## config.mk

```make
export PLATFORM = asap7
export DESIGN_NAME = mem_access_unit_flat
export DESIGN_NICKNAME = d
export VERILOG_FILES = /design/src/rtl/mem_access_if.sv /design/src/rtl/mem_access_unit.sv /design/src/flat_wrapper.sv
export SDC_FILE = /design/constraint.sdc
export NUM_CORES = 1
export LEC_CHECK = 0
export BUFFER_PORTS_ARGS = -buffer_cell BUFx2_ASAP7_75t_R
export CAP_MARGIN = 20
export CORE_MARGIN = 1
export CORE_UTILIZATION = 30
export CORNER = TC
export CTS_BUF_LIST = BUFx16f_ASAP7_75t_R
export DETAILED_ROUTE_END_ITERATION = 16
export PLACE_DENSITY_LB_ADDON = 0.25
export SETUP_SLACK_MARGIN = 10.0
export SLEW_MARGIN = 15
export SYNTH_ARGS = -nofsm -noshare
export SYNTH_HDL_FRONTEND = slang
export SYNTH_SLANG_ARGS = --single-unit
```

## constraint.sdc

```tcl
# times in ps, capacitances in fF
create_clock -name clk -period 339 [get_ports clk]
set_clock_uncertainty 20 [all_clocks]
set_input_delay 16.95 -clock clk [delete_from_list [all_inputs] [get_ports clk]]
set_output_delay 16.95 -clock clk [all_outputs]
set_load 1 [all_outputs]
```

## src/rtl/mem_access_if.sv

```systemverilog
// Bundled request/response and word-RAM bus signals of the load/store front end.
// The unit uses the slave modport; the CPU datapath and RAM side use master.
interface mem_access_if #(
    parameter int ADDR_W = 12
);
    logic                req_valid;
    logic                req_ready;
    logic                req_write;
    logic [1:0]          req_size;
    logic                req_signed;
    logic [ADDR_W+1:0]   req_addr;
    logic [31:0]         req_wdata;
    logic                resp_valid;
    logic                resp_ready;
    logic [31:0]         resp_rdata;
    logic                resp_err;
    logic [ADDR_W-1:0]   mem_address;
    logic                mem_read;
    logic                mem_write;
    logic [3:0]          mem_byteenable;
    logic [31:0]         mem_writedata;
    logic [31:0]         mem_readdata;

    modport slave (
        input  req_valid, req_write, req_size, req_signed, req_addr, req_wdata,
        input  resp_ready, mem_readdata,
        output req_ready, resp_valid, resp_rdata, resp_err,
        output mem_address, mem_read, mem_write, mem_byteenable, mem_writedata
    );

    modport master (
        output req_valid, req_write, req_size, req_signed, req_addr, req_wdata,
        output resp_ready, mem_readdata,
        input  req_ready, resp_valid, resp_rdata, resp_err,
        input  mem_address, mem_read, mem_write, mem_byteenable, mem_writedata
    );
endinterface

```

## src/rtl/mem_access_unit.sv

```systemverilog
// Byte/half/word load-store front end driving a 32-bit word RAM.
// Optional `MEM_ALIGN_CHECK_EN rejects misaligned and size-11 requests with resp_err.
module mem_access_unit #(
    parameter int ADDR_W = 12
) (
    input logic         clk,
    input logic         reset_n,
    mem_access_if.slave bus
);
    localparam logic [1:0] IDLE   = 2'd0;
    localparam logic [1:0] ACCESS = 2'd1;
    localparam logic [1:0] WAIT   = 2'd2;
    localparam logic [1:0] RESP   = 2'd3;

    localparam logic [1:0] SZ_BYTE = 2'b00;
    localparam logic [1:0] SZ_HALF = 2'b01;
    localparam logic [1:0] SZ_WORD = 2'b10;

    logic [1:0]        state;
    logic              write_q;
    logic [1:0]        size_q;
    logic              signed_q;
    logic [1:0]        lane_q;
    logic [ADDR_W-1:0] mem_address_q;
    logic              mem_read_q;
    logic              mem_write_q;
    logic [3:0]        mem_byteenable_q;
    logic [31:0]       mem_writedata_q;
    logic [31:0]       resp_rdata_q;
    logic              resp_err_q;

    logic [1:0]        eff_size;
    logic              req_err;
    logic [3:0]        be_next;
    logic [31:0]       wd_next;
    logic [7:0]        rd_byte;
    logic [15:0]       rd_half;
    logic [31:0]       load_data;

    // Size 11 behaves as a word whenever it is not rejected outright.
    assign eff_size = (bus.req_size == 2'b11) ? SZ_WORD : bus.req_size;

`ifdef MEM_ALIGN_CHECK_EN
    always_comb begin
        // NOTE: every always_comb output gets a default first so no path leaves it unassigned (no latch).
        req_err = 1'b0;
        case (bus.req_size)
            SZ_BYTE: req_err = 1'b0;
            SZ_HALF: req_err = bus.req_addr[0];
            SZ_WORD: req_err = (bus.req_addr[1:0] != 2'b00);
            default: req_err = 1'b1;
        endcase
    end
`else
    assign req_err = 1'b0;
`endif

    always_comb begin
        be_next = 4'b1111;
        wd_next = bus.req_wdata;
        case (eff_size)
            SZ_BYTE: begin
                be_next = 4'b0001 << bus.req_addr[1:0];
                wd_next = {4{bus.req_wdata[7:0]}};
            end
            SZ_HALF: begin
                be_next = bus.req_addr[1] ? 4'b1100 : 4'b0011;
                wd_next = {2{bus.req_wdata[15:0]}};
            end
            default: ;
        endcase
    end

    // Lane selection uses the offset captured at acceptance; mem_readdata is live in WAIT.
    assign rd_byte = bus.mem_readdata[{lane_q, 3'b000} +: 8];
    assign rd_half = lane_q[1] ? bus.mem_readdata[31:16] : bus.mem_readdata[15:0];

    always_comb begin
        load_data = bus.mem_readdata;
        case (size_q)
            SZ_BYTE: load_data = {{24{signed_q & rd_byte[7]}}, rd_byte};
            SZ_HALF: load_data = {{16{signed_q & rd_half[15]}}, rd_half};
            default: ;
        endcase
    end

    always_ff @(posedge clk or negedge reset_n) begin
        if (!reset_n) begin
            state            <= IDLE;
            write_q          <= 1'b0;
            size_q           <= SZ_BYTE;
            signed_q         <= 1'b0;
            lane_q           <= 2'b00;
            mem_address_q    <= '0;
            mem_read_q       <= 1'b0;
            mem_write_q      <= 1'b0;
            mem_byteenable_q <= 4'b0000;
            mem_writedata_q  <= 32'h0;
            resp_rdata_q     <= 32'h0;
            resp_err_q       <= 1'b0;
        end else begin
            // NOTE: non-blocking assignments so every register samples pre-edge values regardless of statement order.
            mem_read_q  <= 1'b0;
            mem_write_q <= 1'b0;
            case (state)
                IDLE: begin
                    if (bus.req_valid) begin
                        write_q  <= bus.req_write;
                        size_q   <= eff_size;
                        signed_q <= bus.req_signed;
                        lane_q   <= bus.req_addr[1:0];
                        if (req_err) begin
                            resp_err_q   <= 1'b1;
                            resp_rdata_q <= 32'h0;
                            state        <= RESP;
                        end else begin
                            mem_address_q    <= bus.req_addr[ADDR_W+1:2];
                            mem_byteenable_q <= be_next;
                            mem_writedata_q  <= wd_next;
                            mem_read_q       <= ~bus.req_write;
                            mem_write_q      <= bus.req_write;
                            state            <= ACCESS;
                        end
                    end
                end
                ACCESS: state <= write_q ? RESP : WAIT;
                WAIT: begin
                    resp_rdata_q <= load_data;
                    state        <= RESP;
                end
                RESP: begin
                    if (bus.resp_ready) begin
                        resp_rdata_q <= 32'h0;
                        resp_err_q   <= 1'b0;
                        state        <= IDLE;
                    end
                end
                default: state <= IDLE;
            endcase
        end
    end

    assign bus.req_ready      = (state == IDLE);
    assign bus.resp_valid     = (state == RESP);
    assign bus.resp_rdata     = resp_rdata_q;
    assign bus.resp_err       = resp_err_q;
    assign bus.mem_address    = mem_address_q;
    assign bus.mem_read       = mem_read_q;
    assign bus.mem_write      = mem_write_q;
    assign bus.mem_byteenable = mem_byteenable_q;
    assign bus.mem_writedata  = mem_writedata_q;
endmodule

```

## src/flat_wrapper.sv

```systemverilog
// flat-port wrapper written by rule: the top's interface ports become plain ports
module mem_access_unit_flat 
#(
    parameter int ADDR_W = 12
)
  (clk, reset_n, bus_req_valid, bus_req_write, bus_req_size, bus_req_signed, bus_req_addr, bus_req_wdata, bus_resp_ready, bus_mem_readdata, bus_req_ready, bus_resp_valid, bus_resp_rdata, bus_resp_err, bus_mem_address, bus_mem_read, bus_mem_write, bus_mem_byteenable, bus_mem_writedata);
  mem_access_if #(.ADDR_W(ADDR_W)) bus_i ();
  input logic clk;
  input logic reset_n;
  input wire logic [$bits(bus_i.req_valid)-1:0] bus_req_valid;
  input wire logic [$bits(bus_i.req_write)-1:0] bus_req_write;
  input wire logic [$bits(bus_i.req_size)-1:0] bus_req_size;
  input wire logic [$bits(bus_i.req_signed)-1:0] bus_req_signed;
  input wire logic [$bits(bus_i.req_addr)-1:0] bus_req_addr;
  input wire logic [$bits(bus_i.req_wdata)-1:0] bus_req_wdata;
  input wire logic [$bits(bus_i.resp_ready)-1:0] bus_resp_ready;
  input wire logic [$bits(bus_i.mem_readdata)-1:0] bus_mem_readdata;
  output wire logic [$bits(bus_i.req_ready)-1:0] bus_req_ready;
  output wire logic [$bits(bus_i.resp_valid)-1:0] bus_resp_valid;
  output wire logic [$bits(bus_i.resp_rdata)-1:0] bus_resp_rdata;
  output wire logic [$bits(bus_i.resp_err)-1:0] bus_resp_err;
  output wire logic [$bits(bus_i.mem_address)-1:0] bus_mem_address;
  output wire logic [$bits(bus_i.mem_read)-1:0] bus_mem_read;
  output wire logic [$bits(bus_i.mem_write)-1:0] bus_mem_write;
  output wire logic [$bits(bus_i.mem_byteenable)-1:0] bus_mem_byteenable;
  output wire logic [$bits(bus_i.mem_writedata)-1:0] bus_mem_writedata;
  assign bus_i.req_valid = bus_req_valid;
  assign bus_i.req_write = bus_req_write;
  assign bus_i.req_size = bus_req_size;
  assign bus_i.req_signed = bus_req_signed;
  assign bus_i.req_addr = bus_req_addr;
  assign bus_i.req_wdata = bus_req_wdata;
  assign bus_i.resp_ready = bus_resp_ready;
  assign bus_i.mem_readdata = bus_mem_readdata;
  assign bus_req_ready = bus_i.req_ready;
  assign bus_resp_valid = bus_i.resp_valid;
  assign bus_resp_rdata = bus_i.resp_rdata;
  assign bus_resp_err = bus_i.resp_err;
  assign bus_mem_address = bus_i.mem_address;
  assign bus_mem_read = bus_i.mem_read;
  assign bus_mem_write = bus_i.mem_write;
  assign bus_mem_byteenable = bus_i.mem_byteenable;
  assign bus_mem_writedata = bus_i.mem_writedata;
  mem_access_unit #(.ADDR_W(ADDR_W)) u_core (.clk(clk), .reset_n(reset_n), .bus(bus_i));
endmodule
```

==> results.yml, run 1 <==
run_status:
  status: "finished, violations left"
  violations: "hold timing"
clock_network:
  cts.sinks: 90
  cts-root-buf: "BUFx16f"
  cts_setup_buffers: 0
  cts_buffers: 9
  cts.path.max_buffers: 2
  path_clk_slew_ps: 12
  ctsHoldBuffers: 105
  htreeDepth: 3
  cts_tree: "built"
  ctsResizeCount: 0
  insertion_delay_ps: 48
layout:
  multi_input_area_um2: 28.37
  instances_no_fill: 979
  final_area_um2: 99.14
  drive_gt1_share_pct: 43.14
  syn_to_final_growth_pct: 41.25
  nets: 948
  n_fill_cell: 1252
  antennaDiodeCount: 0
  regArea_um2: 34.12
route:
  wl_per_cell_um: 2.020
  drtPass1Iterations: 4
  detail-route-antenna-nets: 0
  drt_iter0_drc: 228
  wl_um: 1978
  drc: 0
  viasPerCell: 6.432
  via_count: 6297
logic_synthesis:
  ys_seq_area_share_pct: 48.61
  synth_cells: 512
  ys_ff_latch: 90
  ys_types: 27
  yosys_warnings: 1
  synth_area_per_cell_um2: 0.1371
  synth_area_um2: 70.19
power_and_ir_drop:
  p_leak_nw: 71.26
  clock_power_share_pct: 19.7
  p_int_w: 0.001068
  p_switching_w: 0.0005749
  p_sw_share_pct: 34.99
  power.density_nw_per_um2: 16570
  combPwrFrac_pct: 47.6
  seqPwrFrac_pct: 32.8
  vdd_ir_drop_max_uv: 4088
die:
  die-area_um2: 299.1
  coreArea_um2: 230.2
  rows: 56
  die_w_um: 17.30
  start_util_pct: 30.48
  die_h_um: 17.30
  pin_count: 171
global_route:
  track_usage_pct: 8.044
  grt.overflow.total: 0
  grt_start_max_net_pins: 55
  grt_pass1_vias: 5917
  grt_first_pass_wirelength_um: 3076
worst_setup_path:
  cp_num_buf_inv: 0
  crit_path_start_kind: "flop"
  crit_chain: "AND3x1 -> AO22x2 -> AO221x1 -> AO32x1"
  crit_arrival_ps: 306
  slowest_delay_ps: 75
  crit_required_ps: 346
  path_class: "reg -> reg"
  worst_path_max_delay_cell: "DFFASRHQNx1"
  crit_fanout: 22
  worstSetupEndpointType: "flop"
  cpLargestDelayFamily: "compound AO/OA/AOI/OAI gates"
placed_design:
  placed_area_um2: 88.06
  gp_congestion: 0.5624
  hpwlAfterDp_um: 1373
  place_inst: 857
  portBuffers: 169
timing:
  whs_ps: -1.534
  setup_tns_ps: 0
  finalCriticalPeriod_ps: 298.4
  fmax_mhz: 3351
  hold_viol_final: 2
  period_share_pct: 88.02
  maxSlewViolCount: 0
  maxSlewHeadroom_pct: 38.42
  tightest_slew_ps: 197.0
  rsz0062_at_grt: "false"
  setup_violations: 0
worst_hold_path:
  holdCritPathClass: "in -> async"
run:
  cap_violations: 0
[registers in the layout (all words and copies together), names as in the netlist]
| register | flops |
|---|---|
| u_core.signed_q | 1 |
| u_core.bus.mem_address | 12 |
| u_core.bus.mem_byteenable | 4 |
| u_core.bus.mem_read | 1 |
| u_core.state | 2 |
| u_core.bus.resp_rdata | 32 |
| u_core.bus.mem_write | 1 |
| u_core.lane_q | 2 |
| u_core.bus.mem_writedata | 32 |
| u_core.size_q | 2 |
| u_core.write_q | 1 |
[power by group through the flow]
stage	logic, W	registers, W	clock network [W]
3_3_place_gp	0.000760	0.000542	0
2_1_floorplan	0.000549	0.000533	0
6_report	0.000782	0.000538	0.000323
4_1_cts	0.000787	0.000539	0.000327
5_1_grt	0.000827	0.000546	0.000338
3_5_place_dp	0.000759	0.000543	0
[cells in the mapped netlist]
cell type,number,area [um^2]
OA211x2,9,1.050
AO21x2,1,0.1021
AO222x2,3,0.5249
AO221x1,25,3.645
AO22x1,5,0.6561
INVx1,98,4.287
INVx3,1,0.07290
BUFx6f,3,0.4374
OAI21x1,1,0.1166
BUFx3,3,0.2624
AO22x2,1,0.1458
TIELOx1,1,0.04374
BUFx2,35,2.552
AO32x1,32,3.732
NAND2x1,11,0.9623
AND2x4,1,0.1458
DFFASRHQNx1,90,34.12
AND2x2,43,3.762
OR3x1,2,0.1750
TIEHIx1,1,0.04374
OR2x2,1,0.08748
AND3x1,25,2.187
OA21x2,10,1.021
AO21x1,94,8.223
AOI21x1,11,1.283
NOR2x1,3,0.2624
AOI22x1,2,0.2916
[kinds of logic (layout without fill, tap and decap cells)]
kind of cell	count (synthesis)	in the layout	share of synthesized area [%]
AOI/OAI and AO/OA	194	194	29.62
buffers and inverters	140	406	10.84
DFF	90	90	48.61
and+or+nand+nor	86	86	10.80
other	2	91	0.1246
[cell type report]
type	instances	share of cell area (%)
flip-flops and latches	90	34.41
multi-input cells	280	28.62
repair buffers	291	21.88
inverters	99	4.397
tie cells	91	4.015
well taps	112	3.294
clock buffers	9	2.912
clock inverters	7	0.4706
[worst register-to-register path, stage by stage (launching register included)]
cell	delay, ps
DFFASRHQNx1	75
AND3x1	51
AO22x2	63
AO221x1	45
AO32x1	24
[metrics by stage]
step	worst slack [ps]	hold slack (ps)	utilization, %	total power, W
floorplan	68.77	-24.21	-	0.001082
global placement	49.31	13.05	38.25	0.001302
detailed placement	43.46	12.68	38.25	0.001303
CTS	42.30	0.2051	43.03	0.001653
global route	29.23	0.4982	43.06	0.001711
finish	40.62	-1.534	43.06	0.001643
[cell usage in the layout, fill, tap and decap left out, drive strengths merged, types with 11 or more instances in the layout]
cell type / instances
AND3: 25
AO21: 95
AO221: 25
TIEHI: 90
AOI21: 11
INV: 106
AND2: 44
NAND2: 11
BUF: 300
DFFASRHQN: 90
AO32: 32
[worst paths after layout]
| path | startpoint | end | slack, ps | cells after the start |
|---|---|---|---|---|
| max | u_core.size_q[1]$_DFFE_PN0P_ | u_core.bus.resp_rdata[13]$_DFFE_PN0P_ | 41 | 4 |
| min | reset_n | u_core.bus.mem_writedata[23]$_DFFE_PN0P_ | -2 | 4 |
| max reg2reg | u_core.size_q[1]$_DFFE_PN0P_ | u_core.bus.resp_rdata[13]$_DFFE_PN0P_ | 41 | 4 |
| min reg2reg | u_core.bus.mem_writedata[19]$_DFFE_PN0P_ | u_core.bus.mem_writedata[19]$_DFFE_PN0P_ | 37 | 1 |
| max in group asynchronous | reset_n | u_core.bus.resp_rdata[29]$_DFFE_PN0P_ | 218 | 4 |
| min in group clk | bus_req_addr[8] | u_core.bus.mem_address[6]$_DFFE_PN0P_ | 3 | 4 |
[routing by layer]
layer | global-route usage (%) | wire [um] | vias up
M6 | 0 | 0 | 0
M1 | - | - | 2367
M3 | 15.39 | 915 | 441
M5 | 2.547 | 71 | 0
M7 | 0 | 0 | -
M2 | 18.59 | 759 | 3398
M4 | 3.047 | 231 | 91
(Power assumes the default switching activity.)
==> inputs of run 2 (changes only) <==
- CAP_MARGIN: 20 -> not set
- CELL_PAD_IN_SITES_DETAIL_PLACEMENT: not set -> 1
- CELL_PAD_IN_SITES_GLOBAL_PLACEMENT: not set -> 1
- REMOVE_ABC_BUFFERS: not set -> 1
==> results.yml, run 2 (synthesis results as in run 1) <==
clock_network:
  cts_tree: "built"
  insertion_delay_ps: 49
  cts.sinks: 90
  cts-root-buf: "BUFx16f"
  path_clk_slew_ps: 16
  ctsResizeCount: 0
  cts.path.max_buffers: 2
  cts_buffers: 9
  htreeDepth: 3
power_and_ir_drop:
  combPwrFrac_pct: 47.6
  p_leak_nw: 71.02
  power.density_nw_per_um2: 16700
  p_int_w: 0.001069
  p_switching_w: 0.0005862
  p_sw_share_pct: 35.41
  seqPwrFrac_pct: 32.6
  clock_power_share_pct: 19.8
  vdd_ir_drop_max_uv: 4685
placed_design:
  gp_congestion: 0.5497
  hpwlAfterDp_um: 1500
  portBuffers: 169
route:
  drc: 0
  wl_per_cell_um: 2.156
  detail-route-antenna-nets: 0
  viasPerCell: 6.602
  drt_iter0_drc: 156
  via_count: 6437
  wl_um: 2102
  drtPass1Iterations: 4
global_route:
  track_usage_pct: 8.454
  grt_first_pass_wirelength_um: 3278
  grt_start_max_net_pins: 52
  grt.overflow.total: 0
  grt_pass1_vias: 6483
timing:
  period_share_pct: 89.42
  tightest_slew_ps: 163.2
  fmax_mhz: 3299
  maxSlewViolCount: 0
  maxSlewHeadroom_pct: 49.01
  whs_ps: 0.06748
  rsz0062_at_grt: "false"
  finalCriticalPeriod_ps: 303.1
  setup_violations: 0
  setup_tns_ps: 0
  hold_viol_final: 0
worst_setup_path:
  crit_required_ps: 359
  crit_fanout: 22
  crit_path_start_kind: "flop"
  worstSetupEndpointType: "flop"
  crit_arrival_ps: 323
  path_class: "reg -> reg"
layout:
  final_cell_mix: "269 x BUFx2, 98 x INVx1, 94 x AO21x1"
  antennaDiodeCount: 0
  syn_to_final_growth_pct: 41.28
  final_common_cell: "BUFx2"
  final_util_pct: 43.07
  drive_gt1_share_pct: 43.22
  nets: 945
  regArea_um2: 34.12
  n_fill_cell: 1543
  multi_input_area_um2: 28.37
die:
  rows: 56
  die_w_um: 17.30
  pin_count: 171
  die-area_um2: 299.1
  coreArea_um2: 230.2
  start_util_pct: 30.48
  die_h_um: 17.30
worst_hold_path:
  holdCritPathClass: "in -> reg"
run:
  cap_violations: 0
run_status:
  status: "finished, final reports clean"
==> run 2: cell types whose count changed in the layout (fill, tap and decap cells not counted), sizes merged <==
cell	delta
INV	-2
CKINVDC	+1
BUF	-3
==> run 2: final cells by class <==
class | count | share of cell area (%)
Clock inverter | 6 | 0.7352
Tap cell | 112 | 3.294
Multi-Input combinational cell | 280 | 28.61
Inverter | 99 | 4.396
Tie cell | 91 | 4.014
Sequential cell | 90 | 34.41
Clock buffer | 9 | 2.911
Timing Repair Buffer | 288 | 21.63
==> run 2: timing repair <==
action / 4_1_cts / 5_1_grt
setup buffers: 0 / 0
hold buffers: 101 / 0
endpoints found under the hold margin: 117 / 0
endpoints found under the setup margin: 0 / 0
==> run 2: routing by layer <==
metal	vias up	wire (um)	GRT usage (%)
M1	2360	-	-
M2	3593	838	18.94
M3	406	995	17.16
M4	78	206	2.956
M5	0	61	2.250
M6	0	0	0
M7	-	0	0
==> run 2: path summary, 6_finish.rpt <==
check / cells past startpoint / slack (ps) / start / endpoint
max in group asynchronous: 4 / 226 / reset_n / u_core.lane_q[0]$_DFFE_PN0P_
worst min register to register: 1 / 37 / u_core.bus.mem_byteenable[1]$_DFFE_PN0P_ / u_core.bus.mem_byteenable[1]$_DFFE_PN0P_
worst max register to register: 5 / 36 / u_core.lane_q[1]$_DFFE_PN0P_ / u_core.bus.resp_rdata[13]$_DFFE_PN0P_
min in group asynchronous: 4 / 4 / reset_n / u_core.bus.mem_writedata[13]$_DFFE_PN0P_
worst max-delay path: 5 / 36 / u_core.lane_q[1]$_DFFE_PN0P_ / u_core.bus.resp_rdata[13]$_DFFE_PN0P_
worst min-delay path: 4 / 0.07 / bus_req_signed / u_core.signed_q$_DFFE_PN0P_
==> run 2: stage by stage <==
step                total power [W]  area, um^2  std cells  worst slack, ps
floorplan                  0.001031       70.83        560           -163.7
global placement           0.001299       88.18        859            49.08
detailed placement         0.001313       88.18        859            40.45
CTS                        0.001667       99.16        975            40.60
global route               0.001722       99.16        975            32.25
finish                     0.001656       99.16        975            35.85
==> run 2: power groups by stage <==
stage               clock [W]  combinational, W  sequential (W)
floorplan                   0          0.000486        0.000546
finish               0.000328          0.000787        0.000540
detailed placement          0          0.000766        0.000547
CTS                  0.000332          0.000793        0.000542
global placement            0          0.000756        0.000544
global route         0.000341          0.000833        0.000548
==> run 2: critical path: stages (launching register included) <==
cell and delay, ps:
DFFASRHQNx1 82, AND2x2 34, AO21x2 26, AO22x2 53, AO221x1 41, AO32x1 33
